**config.mk**
```make
export PLATFORM = asap7
export DESIGN_NAME = elevator_scheduler
export DESIGN_NICKNAME = d
export VERILOG_FILES = /design/src/rtl/elevator_scheduler_pkg.sv /design/src/rtl/elevator_scheduler_call_locator.sv /design/src/rtl/elevator_scheduler.sv
export SDC_FILE = /design/constraint.sdc
export NUM_CORES = 1
export LEC_CHECK = 0
export BUFFER_PORTS_ARGS = -buffer_cell BUFx3_ASAP7_75t_R
export CELL_PAD_IN_SITES_DETAIL_PLACEMENT = 0
export CELL_PAD_IN_SITES_GLOBAL_PLACEMENT = 1
export CORE_AREA = 1 1 9.7 9.9
export CORNER = TC
export CTS_CLUSTER_DIAMETER = 25
export DETAILED_ROUTE_END_ITERATION = 8
export DIE_AREA = 0 0 10.7 10.9
export PLACE_DENSITY = 0.8
export SETUP_SLACK_MARGIN = 5.0
export SLEW_MARGIN = 10
export SYNTH_ARGS = -nofsm -noshare
export SYNTH_HDL_FRONTEND = slang
export SYNTH_HIERARCHICAL = 1
export SYNTH_MINIMUM_KEEP_SIZE = 0
export SYNTH_SLANG_ARGS = --single-unit
```
**constraint.sdc**
```tcl
# times in ps, capacitances in fF
create_clock -name clk -period 910 [get_ports clk]
set_input_delay 91 -clock clk [delete_from_list [all_inputs] [get_ports clk]]
set_output_delay 91 -clock clk [all_outputs]
set_load 5 [all_outputs]
```
**src/rtl/elevator_scheduler_pkg.sv**
```systemverilog
// Shared state encodings, direction codes and default timing for the elevator scheduler.
package elevator_scheduler_pkg;

    localparam logic [1:0] S_IDLE = 2'd0;
    localparam logic [1:0] S_UP   = 2'd1;
    localparam logic [1:0] S_DOWN = 2'd2;
    localparam logic [1:0] S_DOOR = 2'd3;

    localparam logic DIR_UP   = 1'b0;
    localparam logic DIR_DOWN = 1'b1;

    localparam int unsigned DEF_FLOORS        = 8;
    localparam int unsigned DEF_FLOOR_W       = 4;
    localparam int unsigned DEF_TRAVEL_CYCLES = 4;
    localparam int unsigned DEF_DOOR_CYCLES   = 3;

endpackage

```
**src/rtl/elevator_scheduler_call_locator.sv**
```systemverilog
// Combinational view of the pending set relative to one floor: calls above, below, at it.
module call_locator #(
    parameter int unsigned FLOORS  = 8,
    parameter int unsigned FLOOR_W = 4
) (
    input  logic [FLOORS-1:0]  pend,
    input  logic [FLOOR_W-1:0] floor_idx,
    output logic               above,
    output logic               below,
    output logic               here
);

    always_comb begin
        above = 1'b0;
        below = 1'b0;
        here  = 1'b0;
        for (int unsigned i = 0; i < FLOORS; i++) begin
            if (FLOOR_W'(i) > floor_idx)  above = above | pend[i];
            if (FLOOR_W'(i) < floor_idx)  below = below | pend[i];
            if (FLOOR_W'(i) == floor_idx) here  = here  | pend[i];
        end
    end

endmodule

```
**src/rtl/elevator_scheduler.sv**
```systemverilog
// SCAN elevator scheduler: pending-call register, travel/dwell timers and motor/door FSM.
// Optional emergency stop freeze is enabled with ELEVATOR_ESTOP_EN.
module elevator_scheduler
    import elevator_scheduler_pkg::*;
#(
    parameter int unsigned FLOORS        = DEF_FLOORS,
    parameter int unsigned FLOOR_W       = DEF_FLOOR_W,
    parameter int unsigned TRAVEL_CYCLES = DEF_TRAVEL_CYCLES,
    parameter int unsigned DOOR_CYCLES   = DEF_DOOR_CYCLES
) (
    input  logic               clk,
    input  logic               rst,
`ifdef ELEVATOR_ESTOP_EN
    input  logic               estop,
`endif
    input  logic [FLOORS-1:0]  call_req,
    output logic [FLOOR_W-1:0] current_floor,
    output logic               moving_up,
    output logic               moving_down,
    output logic               door_open,
    output logic [FLOORS-1:0]  pending,
    output logic               floor_tick
);

    localparam int unsigned TMAX = (TRAVEL_CYCLES > DOOR_CYCLES) ? TRAVEL_CYCLES : DOOR_CYCLES;
    localparam int unsigned TW   = $clog2(TMAX + 1);
    localparam logic [TW-1:0] T_TRAVEL = TW'(TRAVEL_CYCLES - 1);
    localparam logic [TW-1:0] T_DOOR   = TW'(DOOR_CYCLES - 1);

    logic [1:0]         state, state_n;
    logic [TW-1:0]      timer, timer_n;
    logic               dir_last, dir_n;
    logic [FLOOR_W-1:0] cur_n, nxt_floor;
    logic [FLOORS-1:0]  pend_in, pending_n, clear_mask, cur_mask, nxt_mask;
    logic               tick_n, absorb, freeze;
    logic               above_c, below_c, here_c;
    logic               above_n, below_n, here_n;

`ifdef ELEVATOR_ESTOP_EN
    assign freeze = estop;
`else
    assign freeze = 1'b0;
`endif

    assign nxt_floor = (state == S_DOWN) ? current_floor - FLOOR_W'(1)
                                         : current_floor + FLOOR_W'(1);

    always_comb begin
        cur_mask = '0;
        nxt_mask = '0;
        for (int unsigned i = 0; i < FLOORS; i++) begin
            cur_mask[i] = (current_floor == FLOOR_W'(i));
            nxt_mask[i] = (nxt_floor == FLOOR_W'(i));
        end
    end

    // A call to the floor whose door is already open is absorbed rather than latched.
    assign absorb  = (state == S_DOOR) && |(call_req & cur_mask);
    assign pend_in = (pending | call_req) & ~((state == S_DOOR) ? cur_mask : '0);

    call_locator #(.FLOORS(FLOORS), .FLOOR_W(FLOOR_W)) u_loc_cur (
        .pend(pend_in), .floor_idx(current_floor),
        .above(above_c), .below(below_c), .here(here_c)
    );

    call_locator #(.FLOORS(FLOORS), .FLOOR_W(FLOOR_W)) u_loc_nxt (
        .pend(pend_in), .floor_idx(nxt_floor),
        .above(above_n), .below(below_n), .here(here_n)
    );

    always_comb begin
        state_n    = state;
        timer_n    = timer;
        dir_n      = dir_last;
        cur_n      = current_floor;
        tick_n     = 1'b0;
        clear_mask = '0;
        case (state)
            S_IDLE: begin
                if (here_c) begin
                    state_n    = S_DOOR;
                    timer_n    = T_DOOR;
                    clear_mask = cur_mask;
                end else if (above_c) begin
                    state_n = S_UP;
                    timer_n = T_TRAVEL;
                    dir_n   = DIR_UP;
                end else if (below_c) begin
                    state_n = S_DOWN;
                    timer_n = T_TRAVEL;
                    dir_n   = DIR_DOWN;
                end
            end
            S_UP, S_DOWN: begin
                if (timer != '0) begin
                    timer_n = timer - TW'(1);
                end else begin
                    // Arrival: decide using the locator aimed at the floor being entered.
                    cur_n  = nxt_floor;
                    tick_n = 1'b1;
                    if (here_n) begin
                        state_n    = S_DOOR;
                        timer_n    = T_DOOR;
                        clear_mask = nxt_mask;
                    end else if ((state == S_UP) ? above_n : below_n) begin
                        timer_n = T_TRAVEL;
                    end else if ((state == S_UP) ? below_n : above_n) begin
                        state_n = (state == S_UP) ? S_DOWN : S_UP;
                        dir_n   = (state == S_UP) ? DIR_DOWN : DIR_UP;
                        timer_n = T_TRAVEL;
                    end else begin
                        state_n = S_IDLE;
                        timer_n = '0;
                    end
                end
            end
            default: begin
                if (absorb) begin
                    timer_n = T_DOOR;
                end else if (timer != '0) begin
                    timer_n = timer - TW'(1);
                end else if ((dir_last == DIR_UP) ? above_c : below_c) begin
                    state_n = (dir_last == DIR_UP) ? S_UP : S_DOWN;
                    timer_n = T_TRAVEL;
                end else if ((dir_last == DIR_UP) ? below_c : above_c) begin
                    state_n = (dir_last == DIR_UP) ? S_DOWN : S_UP;
                    dir_n   = ~dir_last;
                    timer_n = T_TRAVEL;
                end else begin
                    state_n = S_IDLE;
                    timer_n = '0;
                end
            end
        endcase
        pending_n = pend_in & ~clear_mask;
        if (freeze) begin
            state_n   = state;
            timer_n   = timer;
            dir_n     = dir_last;
            cur_n     = current_floor;
            tick_n    = 1'b0;
            pending_n = pend_in;
        end
    end

    always_ff @(posedge clk) begin
        if (rst) begin
            state         <= S_IDLE;
            timer         <= '0;
            dir_last      <= DIR_UP;
            current_floor <= '0;
            pending       <= '0;
            floor_tick    <= 1'b0;
            moving_up     <= 1'b0;
            moving_down   <= 1'b0;
            door_open     <= 1'b0;
        end else begin
            state         <= state_n;
            timer         <= timer_n;
            dir_last      <= dir_n;
            current_floor <= cur_n;
            pending       <= pending_n;
            floor_tick    <= tick_n;
            moving_up     <= !freeze && (state_n == S_UP);
            moving_down   <= !freeze && (state_n == S_DOWN);
            door_open     <= !freeze && (state_n == S_DOOR);
        end
    end

endmodule

```
Yosys cells after proc, flatten, opt, wreduce, memory -nomap -nowiden
Cells that the tools add are included.
{"block": "op_classes", "mux": 97, "n_reduce_logical": 11, "add_sub_neg": 3, "n_eq_ne": 44, "magnitude_cmp": 30, "n_bitwise": 49}
{"operator": "1-bit two-way mux", "count": 63}
{"operator": "1-bit OR", "count": 40}
{"operator": "2-bit two-way mux", "count": 19}
{"operator": "3-bit by 4-bit equality test with 1-bit output (first input constant)", "count": 8}
{"operator": "4-bit by 3-bit equality test with 1-bit output (second input constant)", "count": 8}
{"operator": "3-bit by 4-bit greater-than comparator with 1-bit output (first input constant)", "count": 8}
{"operator": "3-bit by 4-bit < comparator with 1-bit output (first input constant)", "count": 8}
{"operator": "8-bit two-way mux", "count": 4}
{"operator": "8-bit AND", "count": 3}
{"operator": "3-bit two-way mux", "count": 6}
{"operator": "2-bit by 4-bit equality test with 1-bit output (first input constant)", "count": 4}
{"operator": "4-bit by 2-bit equality test with 1-bit output (second input constant)", "count": 4}
{"operator": "2-bit by 4-bit greater-than comparator with 1-bit output (first input constant)", "count": 4}
{"operator": "1-bit by 4-bit < comparator with 1-bit output (first input constant)", "count": 4}
{"operator": "2-bit by 4-bit < comparator with 1-bit output (first input constant)", "count": 4}
{"operator": "8-bit inverter", "count": 2}
{"operator": "8-bit one-hot mux with 2 select lines", "count": 1}
{"operator": "2-bit inequality test (second input constant)", "count": 5}
{"operator": "10-bit AND reduction", "count": 1}
{"operator": "1-bit by 4-bit equality test with 1-bit output (first input constant)", "count": 2}
{"operator": "2-bit equality test (second input constant)", "count": 4}
{"operator": "4-bit by 1-bit equality test with 1-bit output (second input constant)", "count": 2}
{"operator": "1-bit by 4-bit greater-than comparator with 1-bit output (first input constant)", "count": 2}
{"operator": "4-bit logical NOT", "count": 2}
{"operator": "other kinds (20)", "count": 26}
{"block": "totals", "in_bits": 10, "register_bits": 22, "wordCells": 243}

Longest topological paths before layout
Gate-level depths: netlist of the first run.
{"block": "depth", "word_depth": 26, "depth_mapped": 17}

By module
The synthesis of the first run kept the hierarchy.
{"module": "elevator_scheduler", "area_per_inst_um2": 24.640, "seq_area_each_um2": 6.415, "cells_each": 216, "n_inst": 1}
{"module": "call_locator", "area_per_inst_um2": 4.053, "seq_area_each_um2": 0.000, "cells_each": 42, "n_inst": 2}

Worst setup path after synthesis of the first run
No wires, ideal clock.
{"block": "synth_timing", "path_type": "register to register", "start": "reg current_floor[0]", "end": "reg moving_down", "t_required_ps": 889.9, "arrival_ps": 506.8, "setup_slack_ps": 383.1, "stages_incl_launch_ff": 16, "cell_sequence": "DFFHQNx1 BUFx3 AND4x2 AO21x1 XNOR2x2 INVx1 BUFx2 NOR2x1 OA21x2 AO32x1 AO221x1 OA211x2 OA21x2 OR4x1 AOI21x1 AND3x2"}
{"block": "synth_via", "word_cells_on_any_way": 165}
{"item": "start, declared", "line": "elevator_scheduler.sv:17", "rtl": "output logic [FLOOR_W-1:0] current_floor,"}
{"item": "start signal, assigned", "line": "elevator_scheduler.sv:161", "rtl": "current_floor <= cur_n;"}
{"item": "4-bit by 1-bit adder with 4-bit output / 4-bit by 1-bit subtractor with 4-bit output (equally long branches)", "line": "elevator_scheduler.sv:46, elevator_scheduler.sv:45"}
{"item": "4-bit two-way mux *", "line": "elevator_scheduler.sv:45", "rtl": "assign nxt_floor = (state == S_DOWN) ? current_floor - FLOOR_W'(1)"}
{"item": "named net nxt_floor[3]", "line": "elevator_scheduler.sv:33", "rtl": "logic [FLOOR_W-1:0] cur_n, nxt_floor;"}
{"item": "1-bit by 4-bit greater-than comparator with 1-bit output", "line": "elevator_scheduler_call_locator.sv:18", "rtl": "if (FLOOR_W'(i) > floor_idx) above = above | pend[i];"}
{"item": "1-bit two-way mux", "line": "elevator_scheduler_call_locator.sv:18"}
{"item": "1-bit OR", "line": "elevator_scheduler_call_locator.sv:18"}
{"item": "1-bit two-way mux", "line": "elevator_scheduler_call_locator.sv:18"}
{"item": "1-bit OR", "line": "elevator_scheduler_call_locator.sv:18"}
{"item": "[... 9 more ...]"}
{"item": "named net above_n", "line": "elevator_scheduler.sv:37", "rtl": "logic above_n, below_n, here_n;"}
{"item": "1-bit two-way mux", "line": "elevator_scheduler.sv:107", "rtl": "end else if ((state == S_UP) ? below_n : above_n) begin"}
{"item": "2-bit two-way mux", "line": "elevator_scheduler.sv:107"}
{"item": "2-bit two-way mux *", "line": "elevator_scheduler.sv:105", "rtl": "end else if ((state == S_UP) ? above_n : below_n) begin"}
{"item": "2-bit two-way mux *", "line": "elevator_scheduler.sv:101", "rtl": "if (here_n) begin"}
{"item": "2-bit two-way mux *", "line": "elevator_scheduler.sv:95", "rtl": "if (timer != '0) begin"}
{"item": "2-bit one-hot mux with 2 select lines *", "line": "elevator_scheduler.sv:78", "rtl": "case (state)"}
{"item": "2-bit equality test *", "line": "elevator_scheduler.sv:165", "rtl": "moving_down <= !freeze && (state_n == S_DOWN);"}
{"item": "end signal, assigned", "line": "elevator_scheduler.sv:165"}
{"item": "end, declared", "line": "elevator_scheduler.sv:19", "rtl": "output logic moving_down,"}
The timed path passes the listed nets; every way through them passes the cells marked *.
A chain may end at the register's enable or synchronous reset.

Final worst setup path of the first run
Ends and elaborated chain as after synthesis.

==> results of run 1 <==
## worst paths after layout
kind               startpoint  cells past startpoint          end  slack [ps]
max          current_floor[0]                     13  moving_down         301
min reg2reg          timer[0]                      1     timer[0]          82
min                       rst                      2    moving_up          53
max reg2reg  current_floor[0]                     13  moving_down         301
## worst max-delay path: cells and delay by family, from the launching register on
| family | cells | cell delay, ps |
|---|---|---|
| compound gates | 7 | 206 |
| xor+xnor | 1 | 42 |
| buf+inv | 1 | 37 |
| flops | 1 | 139 |
| simple gates | 4 | 172 |
## sequential cells by signal, summed over array words and instances, names as in the netlist
| register | count |
|---|---|
| timer | 3 |
| moving_down | 1 |
| current_floor | 4 |
| dir_last | 1 |
| state | 2 |
| floor_tick | 1 |
| pending | 8 |
| door_open | 1 |
| moving_up | 1 |
## cell families after synthesis
family	Yosys count	share of synthesized area, %
simple gates	108	31.3
compound gates	99	34.4
buf+inv	65	11.8
flops	22	19.6
xor+xnor	6	2.94
## metrics by stage
step	hold WS [ps]	utilization [%]
2_1_floorplan	73.0	-
3_3_place_gp	79.2	47.0
3_5_place_dp	78.5	47.0
4_1_cts	53.0	47.4
5_1_grt	51.0	47.4
6_report	52.8	47.4
## metal layers
layer	vias up	wire (um)	global-route usage, %
M1	1095	-	-
M2	1457	310	19.7
M3	178	369	15.9
M4	9	60	0.850
M5	0	9	1.34
M6	0	0	0
M7	-	0	0
## cell usage after synthesis (all sizes together)
master,instances,share of area [%]
INV,47,6.5
AOI21,5,1.8
NOR3,2,0.98
NOR2,12,3.2
DFFHQN,22,20
AND3,17,4.6
XOR2,1,0.49
OA33,2,0.89
NAND2,18,4.8
OA21,21,6.5
AND4,9,2.9
AO32,6,2.1
XNOR2,5,2.4
OAI21,1,0.36
AOI221,2,1.2
OR3,9,2.4
AO33,2,0.89
AND2,24,7.1
BUF,18,5.3
AOI22,8,3.6
OR4,10,3.2
OA211,15,5.3
AO21,29,7.7
OR2,4,1.1
OA31,1,0.67
AOI211,1,0.53
AND5,2,0.71
AO221,6,2.7
OR5,1,0.36
## power by group through the flow
stage	clock network [mW]	logic (mW)	registers [mW]
after global routing	0.0148	0.247	0.0629
after global placement	0	0.235	0.0632
after CTS	0.0139	0.235	0.0617
after floorplan	0	0.225	0.0532
after detailed placement	0	0.235	0.0631
final	0.0137	0.237	0.0619
## layout make-up
class	count	area (um^2)
Fill cell	418	39.3
Timing Repair Buffer	25	2.19
Clock buffer	3	0.219
Tap cell	64	1.87
Inverter	47	2.14
Sequential cell	22	6.42
Clock inverter	1	0.0729
Multi-Input combinational cell	213	22.5
## placed cells by master, fill, tap and decap left out, types with 12 or more instances in the layout
cell type	Yosys	layout
AND2x2	20	20
AND3x1	16	16
AO21x1	29	29
BUFx3	8	25
DFFHQNx1	22	22
INVx1	43	43
NAND2x1	18	18
NOR2x1	12	12
OA211x2	15	15
OA21x2	21	21
==> metrics.yaml, run 1 <==
placement:
  port_buffers: 25
  placed_cell_area_um2: 35.1
  dp_cells: 371
  hpwl_um: 571
  routabilityCongestion: 0.607
  place_worst_setup_slack_ps: 307
sta:
  tightest_slew_ps: 189
  setup_viol: 0
  hold_viol: 0
  finalCriticalPeriod_ps: 609
  setup_ws_ps: 301
  max_freq_ghz: 1.64
  skew_ps: 6.67
  period_share_pct: 66.9
  finalSetupTns_ps: 0
  relSlewSlack_pct: 41.0
  rsz0062_at_grt: "false"
  drv_slew: 0
worst_setup_path:
  crit_arrival_ps: 653
  crit_required_ps: 953
  path_cells: "AND4x2 -> AO21x1 -> XNOR2x2 -> INVx1 -> NOR2x1 -> OA21x2 -> AO32x1 -> AO221x1 -> OA211x2 -> OA21x2 -> OR4x1 -> AOI21x1 -> AND3x2"
  critPathMaxFanout: 25
  crit_top_cell: "OA21x2"
  crit_type: "reg -> reg"
  cp_slowest_stage_delay_ps: 139
  cp-end-kind: "register"
  cpMaxStageDelayCell: "DFFHQNx1"
  startpoint_type: "register"
cells_and_area:
  finalInstanceArea_um2: 35.4
  layout.nets: 322
  fin_cells: 375
  synthToLayoutAreaGrowth_pct: 8.01
  antenna_cells: 0
  drive_above_1_share_pct: 36.0
clocking:
  cts_tree: "done"
  post_cts_resized: 0
  clk_pin_slew_ps: 45
  h-tree-depth: 1
  cts.root.buffer_cell: "BUFx2"
  postCtsHoldBufs: 0
  insertion_delay_ps: 51
  cts_buffer_depth: 2
  cts_sinks: 22
  cts_setup_buffers: 0
  cts_made_buffers: 3
power:
  clockPowerShare_pct: 4.4
  pwr_density_cell_nw_per_um2: 8840
  internal_power_mw: 0.158
  power_frac_comb_pct: 75.8
  netSwitchingFraction_pct: 49.4
  p_total_mw: 0.313
  power.share.sequential_pct: 19.8
  power_switching_mw: 0.155
  cellLeakagePower_nw: 29.4
  vdd_drop_max_mv: 1.99
drt:
  num_vias: 2739
  routed_via_density: 7.30
  wirelength_um: 751
  final_antenna_net_count: 0
  drc: 0
  routedWlPerCell_um: 2.00
  first_iter_violations: 86
  dr.pass1.iters: 2
floorplan:
  dieHeight_um: 10.9
  start_util_pct: 43.9
  dieArea_um2: 117
  die_w_um: 10.7
  io_pins: 26
  fp.coreArea_um2: 74.6
  rows: 32
global_route:
  grt.total_usage_pct: 7.86
  grt_pass1_wl_um: 1200
  grt_max_degree: 26
  grt_pass1_vias: 2427
  grt.overflow.total: 0
synthesis:
  synthDistinctLibCells: 37
  synth_seq_cells: 22
  syn_area_per_cell_um2: 0.109
  synth_fp_nets: 310
  syn_inst: 300
  seq_area_frac_synth_pct: 19.6
  yosys_warnings: 34
  synth_area_um2: 32.7
flow_run:
  cap_violations: 0
run_status:
  status: "finished clean"
hold_path:
  min_path_type: "in -> reg"
No activity file was read; power rests on OpenSTA's default activity.
==> run 2, diff against run 1 <==
--- a/config.mk
+++ b/config.mk
@@ -5,15 +5,16 @@
 export SDC_FILE = /design/constraint.sdc
 export NUM_CORES = 1
 export LEC_CHECK = 0
+export ABC_AREA = 1
 export BUFFER_PORTS_ARGS = -buffer_cell BUFx3_ASAP7_75t_R
 export CELL_PAD_IN_SITES_DETAIL_PLACEMENT = 0
 export CELL_PAD_IN_SITES_GLOBAL_PLACEMENT = 1
-export CORE_AREA = 1 1 9.7 9.9
+export CORE_AREA = 1 1 11 11.2
 export CORNER = TC
 export CTS_CLUSTER_DIAMETER = 25
 export DETAILED_ROUTE_END_ITERATION = 8
-export DIE_AREA = 0 0 10.7 10.9
-export PLACE_DENSITY = 0.8
+export DIE_AREA = 0 0 12 12.2
+export PLACE_DENSITY = 0.79
 export SETUP_SLACK_MARGIN = 5.0
 export SLEW_MARGIN = 10
 export SYNTH_ARGS = -nofsm -noshare
==> constraint.sdc (replaced) <==
# times in ps, capacitances in fF
create_clock -name clk -period 510 [get_ports clk]
set_input_delay 51 -clock clk [delete_from_list [all_inputs] [get_ports clk]]
set_output_delay 51 -clock clk [all_outputs]
set_load 5 [all_outputs]
==> metrics.yaml, run 2 <==
run_status:
  status: "finished clean"
synthesis:
  syn_inst: 379  # +26%
  async_reset_ff_share_pct: 0  # unchanged
  synth_top_area_share_pct: 15.3  # -4.3 points
  yosysMostFrequentCell: "INVx1"
  synth_area_leaders: "DFFHQNx1, NOR2x1, NAND2x1, AOI21x1, NAND2x2"
  seq_area_frac_synth_pct: 15.3  # -4.3 points
  syn_area_per_cell_um2: 0.111  # +1.3%
  ys.flop_type: "DFFHQNx1"
  synth_seq_cells: 22  # unchanged
  yosys_warnings: 34  # unchanged
  synth_fp_nets: 389  # +25%
  synthTopCellsByCount: "INVx1, NOR2x1, NAND2x1"
  yosysTopAreaCell: "DFFHQNx1"
  synth_area_um2: 41.9  # +28%
  synthDistinctLibCells: 32  # -14%
cells_and_area:
  fillers: 549  # +31%
  largest_registers: "pending x8, current_floor x4, timer x3"
  synthToLayoutAreaGrowth_pct: 14.6
  layout.nets: 438  # +36%
  largest_register: "pending"
  layout_commonest_cell: "INVx1"
  antenna_cells: 0  # unchanged
  mostFrequentLayoutCells: "INVx1, BUFx3, NOR2x1, NAND2x1, AOI21x1"
  largest_register_ffs: 8  # unchanged
  fin_cells: 501  # +34%
  drive_above_1_share_pct: 33.3  # -2.8 points
sta:
  period_share_pct: 94.5  # +28 points
  hold_slack_ps: 23.5  # -29.3 ps
  max_freq_ghz: 2.07  # +26%
  rsz0062_at_grt: "false"
  finalCriticalPeriod_ps: 482  # -127 ps
  skew_ps: 4.99  # -1.69 ps
  finalSetupTns_ps: 0  # unchanged
  hold_viol: 0  # unchanged
  tightest_slew_ps: 109  # -79.2 ps
  setup_viol: 0  # unchanged
  relSlewSlack_pct: 65.8  # +25 points
  drv_slew: 0  # unchanged
drt:
  wl_m4_um: 50  # -17%
  wirelength_um: 886  # +18%
  first_iter_violations: 36  # -58%
  routedWlPerCell_um: 1.77  # -12%
  drc: 0  # unchanged
  num_vias: 3179  # +16%
  final_antenna_net_count: 0  # unchanged
  m3_length_um: 463  # +25%
  wl_m2_um: 356  # +15%
  dr.pass1.iters: 2  # unchanged
  routed_via_density: 6.35  # -13%
clocking:
  cts_sinks: 22  # unchanged
  insertion_delay_ps: 50  # about the same
  cts_buffer_depth: 2  # unchanged
  clk_pin_slew_ps: 40  # -6 ps
  cts_tree: "done"
  postCtsHoldBufs: 0  # unchanged
  cts_made_buffers: 3  # unchanged
  cts.root.buffer_cell: "BUFx2"
  h-tree-depth: 1  # unchanged
worst_setup_path:
  r2r_slack_ps: 28  # -273 ps
  cp_slowest_stage_delay_ps: 63  # -76 ps
  path_delay_family: "simple AND/OR/NAND/NOR gates"
  crit_required_ps: 551  # -402 ps
  cp_num_buf_inv: 4  # +3
  cp-end-kind: "register"
  crit_type: "reg -> reg"
  startpoint_type: "register"
  path_cells: "INVx1 -> NOR2x1 -> NOR2x1 -> AO21x1 -> XOR2x2 -> INVx3 -> NOR2x2 -> NAND2x2 -> OAI21x1 -> OAI21x1 -> NAND3x1 -> INVx1 -> NOR2x1 -> AO21x1 -> AOI21x1 -> INVx1 -> NOR2x1 -> NAND2x1 -> AND3x2"
  crit_top_cell: "NOR2x1"
  critPathMaxFanout: 6  # -76%
  cpMaxStageDelayCell: "DFFHQNx1"
  crit_arrival_ps: 524  # -129 ps
  r2r-start: "state[0]"
  r2r_end: "moving_up"
  r2r_cells: 19  # +6
global_route:
  grt.total_usage_pct: 7.24  # -0.61 points
  grt.overflow.total: 0  # unchanged
  grt_max_degree: 13  # -50%
  grt_pass1_wl_um: 1390  # +16%
  grt_pass1_vias: 2890  # +19%
placement:
  dp_cells: 479  # +29%
  routabilityCongestion: 0.560  # -7.8%
  port_buffers: 25  # unchanged
  hpwl_um: 731  # +28%
flow_run:
  cap_violations: 0  # unchanged
hold_path:
  holdPathStages: 2  # unchanged
  whs_endpoint: "dir_last"
  hold_start: "rst"
  min_path_type: "in -> reg"
floorplan:
  io_pins: 26  # unchanged
  rows: 37  # +16%
  die_w_um: 12  # +12%
  fp.coreArea_um2: 99.3  # +33%
  start_util_pct: 42.2  # -1.7 points
  dieArea_um2: 146  # +26%
  dieHeight_um: 12.2  # +12%
## run 2: logic make-up (layout without fill, tap and decap cells)
kind of cell | after synthesis | after routing | synth area share, %
xor gates and xnor gates | 3 | 3 | 1.15
buffers and inverters | 86 | 134 | 12.0
and+or+nand+nor | 174 | 174 | 46.3
DFF | 22 | 22 | 15.3
AOI/OAI and AO/OA | 94 | 94 | 25.3
## run 2: how the worst max path moves through the flow
stage | from | end | depth (start not counted)
finish | state[0] | moving_up | 19
global route | state[0] | moving_up | 19
CTS | current_floor[0] | moving_up | 19
detailed placement | current_floor[1] | moving_up | 19
global placement | state[0] | moving_up | 17
floorplan | state[0] | moving_up | 19
## run 2: repair_timing
| item | CTS | global route |
|---|---|---|
| pin swaps | 0 | 5 |
| setup buffers | 0 | 18 |
| resized for setup | 1 | 1 |
| endpoints found under the setup margin | 1 | 5 |
| cloned | 0 | 0 |
## run 2: stage by stage
step | setup slack [ps] | util (%) | instance area, um^2
floorplan | 28.4 | - | 41.9
global placement | 9.95 | 46.2 | 45.9
detailed placement | 6.41 | 46.2 | 45.9
CTS | 10.3 | 46.6 | 46.2
global route | 4.52 | 48.4 | 48.0
finish | 27.9 | 48.4 | 48.0
## run 2: layout make-up
type / count / area [um^2] / share of cell area [%]
repair buffers: 57 / 5.16 / 10.8
well taps: 74 / 2.16 / 4.49
flip-flops and latches: 22 / 6.43 / 13.4
inverters: 73 / 3.48 / 7.26
clock buffers: 4 / 0.335 / 0.698
multi-input cells: 271 / 30.4 / 63.4
## run 2: per-layer routing
metal | vias up | share of wire [%] | global-route usage, %
M5 | 0 | 1.8 | 0.731
M6 | 0 | 0 | 0
M2 | 1715 | 40 | 16.6
M4 | 25 | 5.6 | 1.34
M7 | - | 0 | 0
M3 | 130 | 52 | 16.0
M1 | 1309 | - | -
Power of run 2 is left out: the tool's default activity adds up to more than one toggle a clock period on the data nets, which glitch-free logic cannot reach.
==> run 3, diff against run 2 <==
--- a/config.mk
+++ b/config.mk
@@ -5,16 +5,16 @@
 export SDC_FILE = /design/constraint.sdc
 export NUM_CORES = 1
 export LEC_CHECK = 0
-export ABC_AREA = 1
+export ABC_AREA = 0
 export BUFFER_PORTS_ARGS = -buffer_cell BUFx3_ASAP7_75t_R
 export CELL_PAD_IN_SITES_DETAIL_PLACEMENT = 0
 export CELL_PAD_IN_SITES_GLOBAL_PLACEMENT = 1
-export CORE_AREA = 1 1 11 11.2
+export CORE_AREA = 1 1 10 10.2
 export CORNER = TC
 export CTS_CLUSTER_DIAMETER = 25
 export DETAILED_ROUTE_END_ITERATION = 8
-export DIE_AREA = 0 0 12 12.2
-export PLACE_DENSITY = 0.79
+export DIE_AREA = 0 0 11 11.2
+export PLACE_DENSITY = 0.78
 export SETUP_SLACK_MARGIN = 5.0
 export SLEW_MARGIN = 10
 export SYNTH_ARGS = -nofsm -noshare
==> metrics.yaml, run 3 (same netlist as run 1, synthesis figures left out) <==
clocking:
  cts_tree: "done"
  clk_pin_slew_ps: 45  # +5 ps
  cts_made_buffers: 3  # unchanged
  insertion_delay_ps: 52  # +2 ps
  h-tree-depth: 1  # unchanged
  post_cts_resized: 0  # -1
  postCtsHoldBufs: 0  # unchanged
  cts_sinks: 22  # unchanged
  cts.root.buffer_cell: "BUFx2"
  cts_buffer_depth: 2  # unchanged
cells_and_area:
  largest_register: "pending"
  largest_register_ffs: 8  # unchanged
  largest_registers: "pending x8, current_floor x4, timer x3"
  mostFrequentLayoutCells: "BUFx3, INVx1, AO21x1, OA21x2, DFFHQNx1"
  layout_commonest_cell: "BUFx3"
  finalInstanceArea_um2: 37.3  # -22%
  drive_above_1_share_pct: 40.7  # +7.4 points
  synthToLayoutAreaGrowth_pct: 14.0
  fin_cells: 398  # -21%
  antenna_cells: 0  # unchanged
  layout.nets: 343  # -22%
drt:
  num_vias: 2867  # -9.8%
  routed_via_density: 7.20  # +14%
  wl_m4_um: 81  # +62%
  routedWlPerCell_um: 1.95  # +10%
  wl_m2_um: 302  # -15%
  wirelength_um: 775  # -13%
  m3_length_um: 378  # -18%
  drc: 0  # unchanged
  final_antenna_net_count: 0  # unchanged
  dr.pass1.iters: 4  # +2
  top_layer: "M5"
  first_iter_violations: 81  # +130%
worst_setup_path:
  cp_slowest_stage_delay_ps: 76  # +14 ps
  worstSetupEndpoint: "moving_down"
  r2r_slack_ps: 16  # -12 ps
  path_delay_family: "simple AND/OR/NAND/NOR gates"
  r2r_end: "moving_down"
  cp-end-kind: "register"
  crit_required_ps: 554  # +3 ps
  cp_num_buf_inv: 1  # -3
  cpMaxStageDelayCell: "DFFHQNx2"
  critPathMaxFanout: 11  # +5
  r2r-start: "current_floor[0]"
  crit_arrival_ps: 539  # +15 ps
  path_cells: "BUFx3 -> AND4x1 -> AO21x1 -> XNOR2x2 -> AND2x4 -> AO21x1 -> AO33x2 -> OR4x1 -> OA21x2 -> OR4x1 -> AOI21x1 -> AND3x2"
  cp-startpoint: "current_floor[0]"
  crit_type: "reg -> reg"
  startpoint_type: "register"
  critical_path_depth: 12  # -7
  r2r_cells: 12  # -7
power:
  vdd_drop_max_mv: 3.27
  pwr_density_cell_nw_per_um2: 15800
  cellLeakagePower_nw: 32.7
placement:
  placed_cell_area_um2: 36.9  # -20%
  port_buffers: 25  # unchanged
  hpwl_um: 604  # -17%
  dp_cells: 392  # -18%
  routabilityCongestion: 0.600  # +7.1%
sta:
  drv_slew: 0  # unchanged
  period_share_pct: 96.9  # +2.4 points
  hold_slack_ps: 16.2  # -7.34 ps
  relSlewSlack_pct: 67.6  # +1.8 points
  tightest_slew_ps: 104  # -5.85 ps
  finalCriticalPeriod_ps: 494  # +12.3 ps
  hold_viol: 0  # unchanged
  skew_ps: 7.34  # +2.35 ps
  finalSetupTns_ps: 0  # unchanged
  rsz0062_at_grt: "false"
  max_freq_ghz: 2.02  # -2.5%
  setup_viol: 0  # unchanged
global_route:
  grt.overflow.total: 0  # unchanged
  grt_max_degree: 18  # +5
  grt_pass1_wl_um: 1220  # -12%
  grt.total_usage_pct: 7.57  # +0.32 points
  grt_pass1_vias: 2535  # -12%
floorplan:
  start_util_pct: 41.0  # -1.2 points
  rows: 33  # -11%
  fp.coreArea_um2: 79.9  # -20%
  io_pins: 26  # unchanged
  die_w_um: 11  # -8.3%
  dieArea_um2: 123  # -16%
  dieHeight_um: 11.2  # -8.2%
hold_path:
  hold_start: "rst"
  min_path_type: "in -> reg"
run_status:
  status: "finished clean"
flow_run:
  cap_violations: 0  # unchanged
run 3: changes by cell type in the layout (fill, tap and decap cells not counted), sizes merged, moves of 15 or more:
cell,previous run,this run
NAND3,15,0
INV,73,48
AOI21,25,5
NAND2,55,18
NOR2,57,12
run 3: layout make-up:
type	instances	area, um^2
well taps	66	1.92
repair buffers	46	4.02
clock buffers	3	0.219
inverters	47	2.14
fillers	449	42.5
multi-input cells	213	22.5
clock inverters	1	0.0729
flip-flops and latches	22	6.43
run 3: stage by stage:
step           setup WS (ps)  util [%]  total power [mW]
2_1_floorplan           7.73         -             0.502
3_3_place_gp            17.3      46.2             0.560
3_5_place_dp            11.7      46.2             0.561
4_1_cts                 11.2      46.5             0.584
5_1_grt                 5.54      46.8             0.612
6_report                15.6      46.8             0.590
run 3: report_power, final:
part	internal (mW)	total [mW]	leakage [nW]	switching (mW)
Clock	0.00695	0.0240	0.281	0.0170
Sequential	0.0802	0.0971	5.03	0.0169
Combinational	0.221	0.469	27.4	0.248
run 3: layer usage:
layer  up-vias  global-route usage (%)
M7           -                       0
M6           0                       0
M5           0                    1.55
M4          16                   0.844
M3         196                    15.4
M2        1518                    18.6
M1        1137                       -
run 3: how the worst min path moves through the flow:
stage                            to  slack [ps]  depth (start not counted)
final                      timer[0]          16                          2
after global routing      moving_up          14                          2
after detailed placement  moving_up          79                          2
after floorplan            timer[0]          73                          1
after CTS                 moving_up          16                          2
after global placement     timer[0]          78                          1
run 3: worst register-to-register path: cells and delay by family (launching register included):
| family | cells | stage delay, ps |
|---|---|---|
| simple gates | 5 | 195 |
| compound gates | 5 | 133 |
| flops | 1 | 76 |
| xor+xnor | 1 | 52 |
| buf+inv | 1 | 33 |
run 3: what timing repair did:
item,4_1_cts,5_1_grt
setup buffers,0,2
endpoints found under the hold margin,0,0
endpoints found under the setup margin,0,2
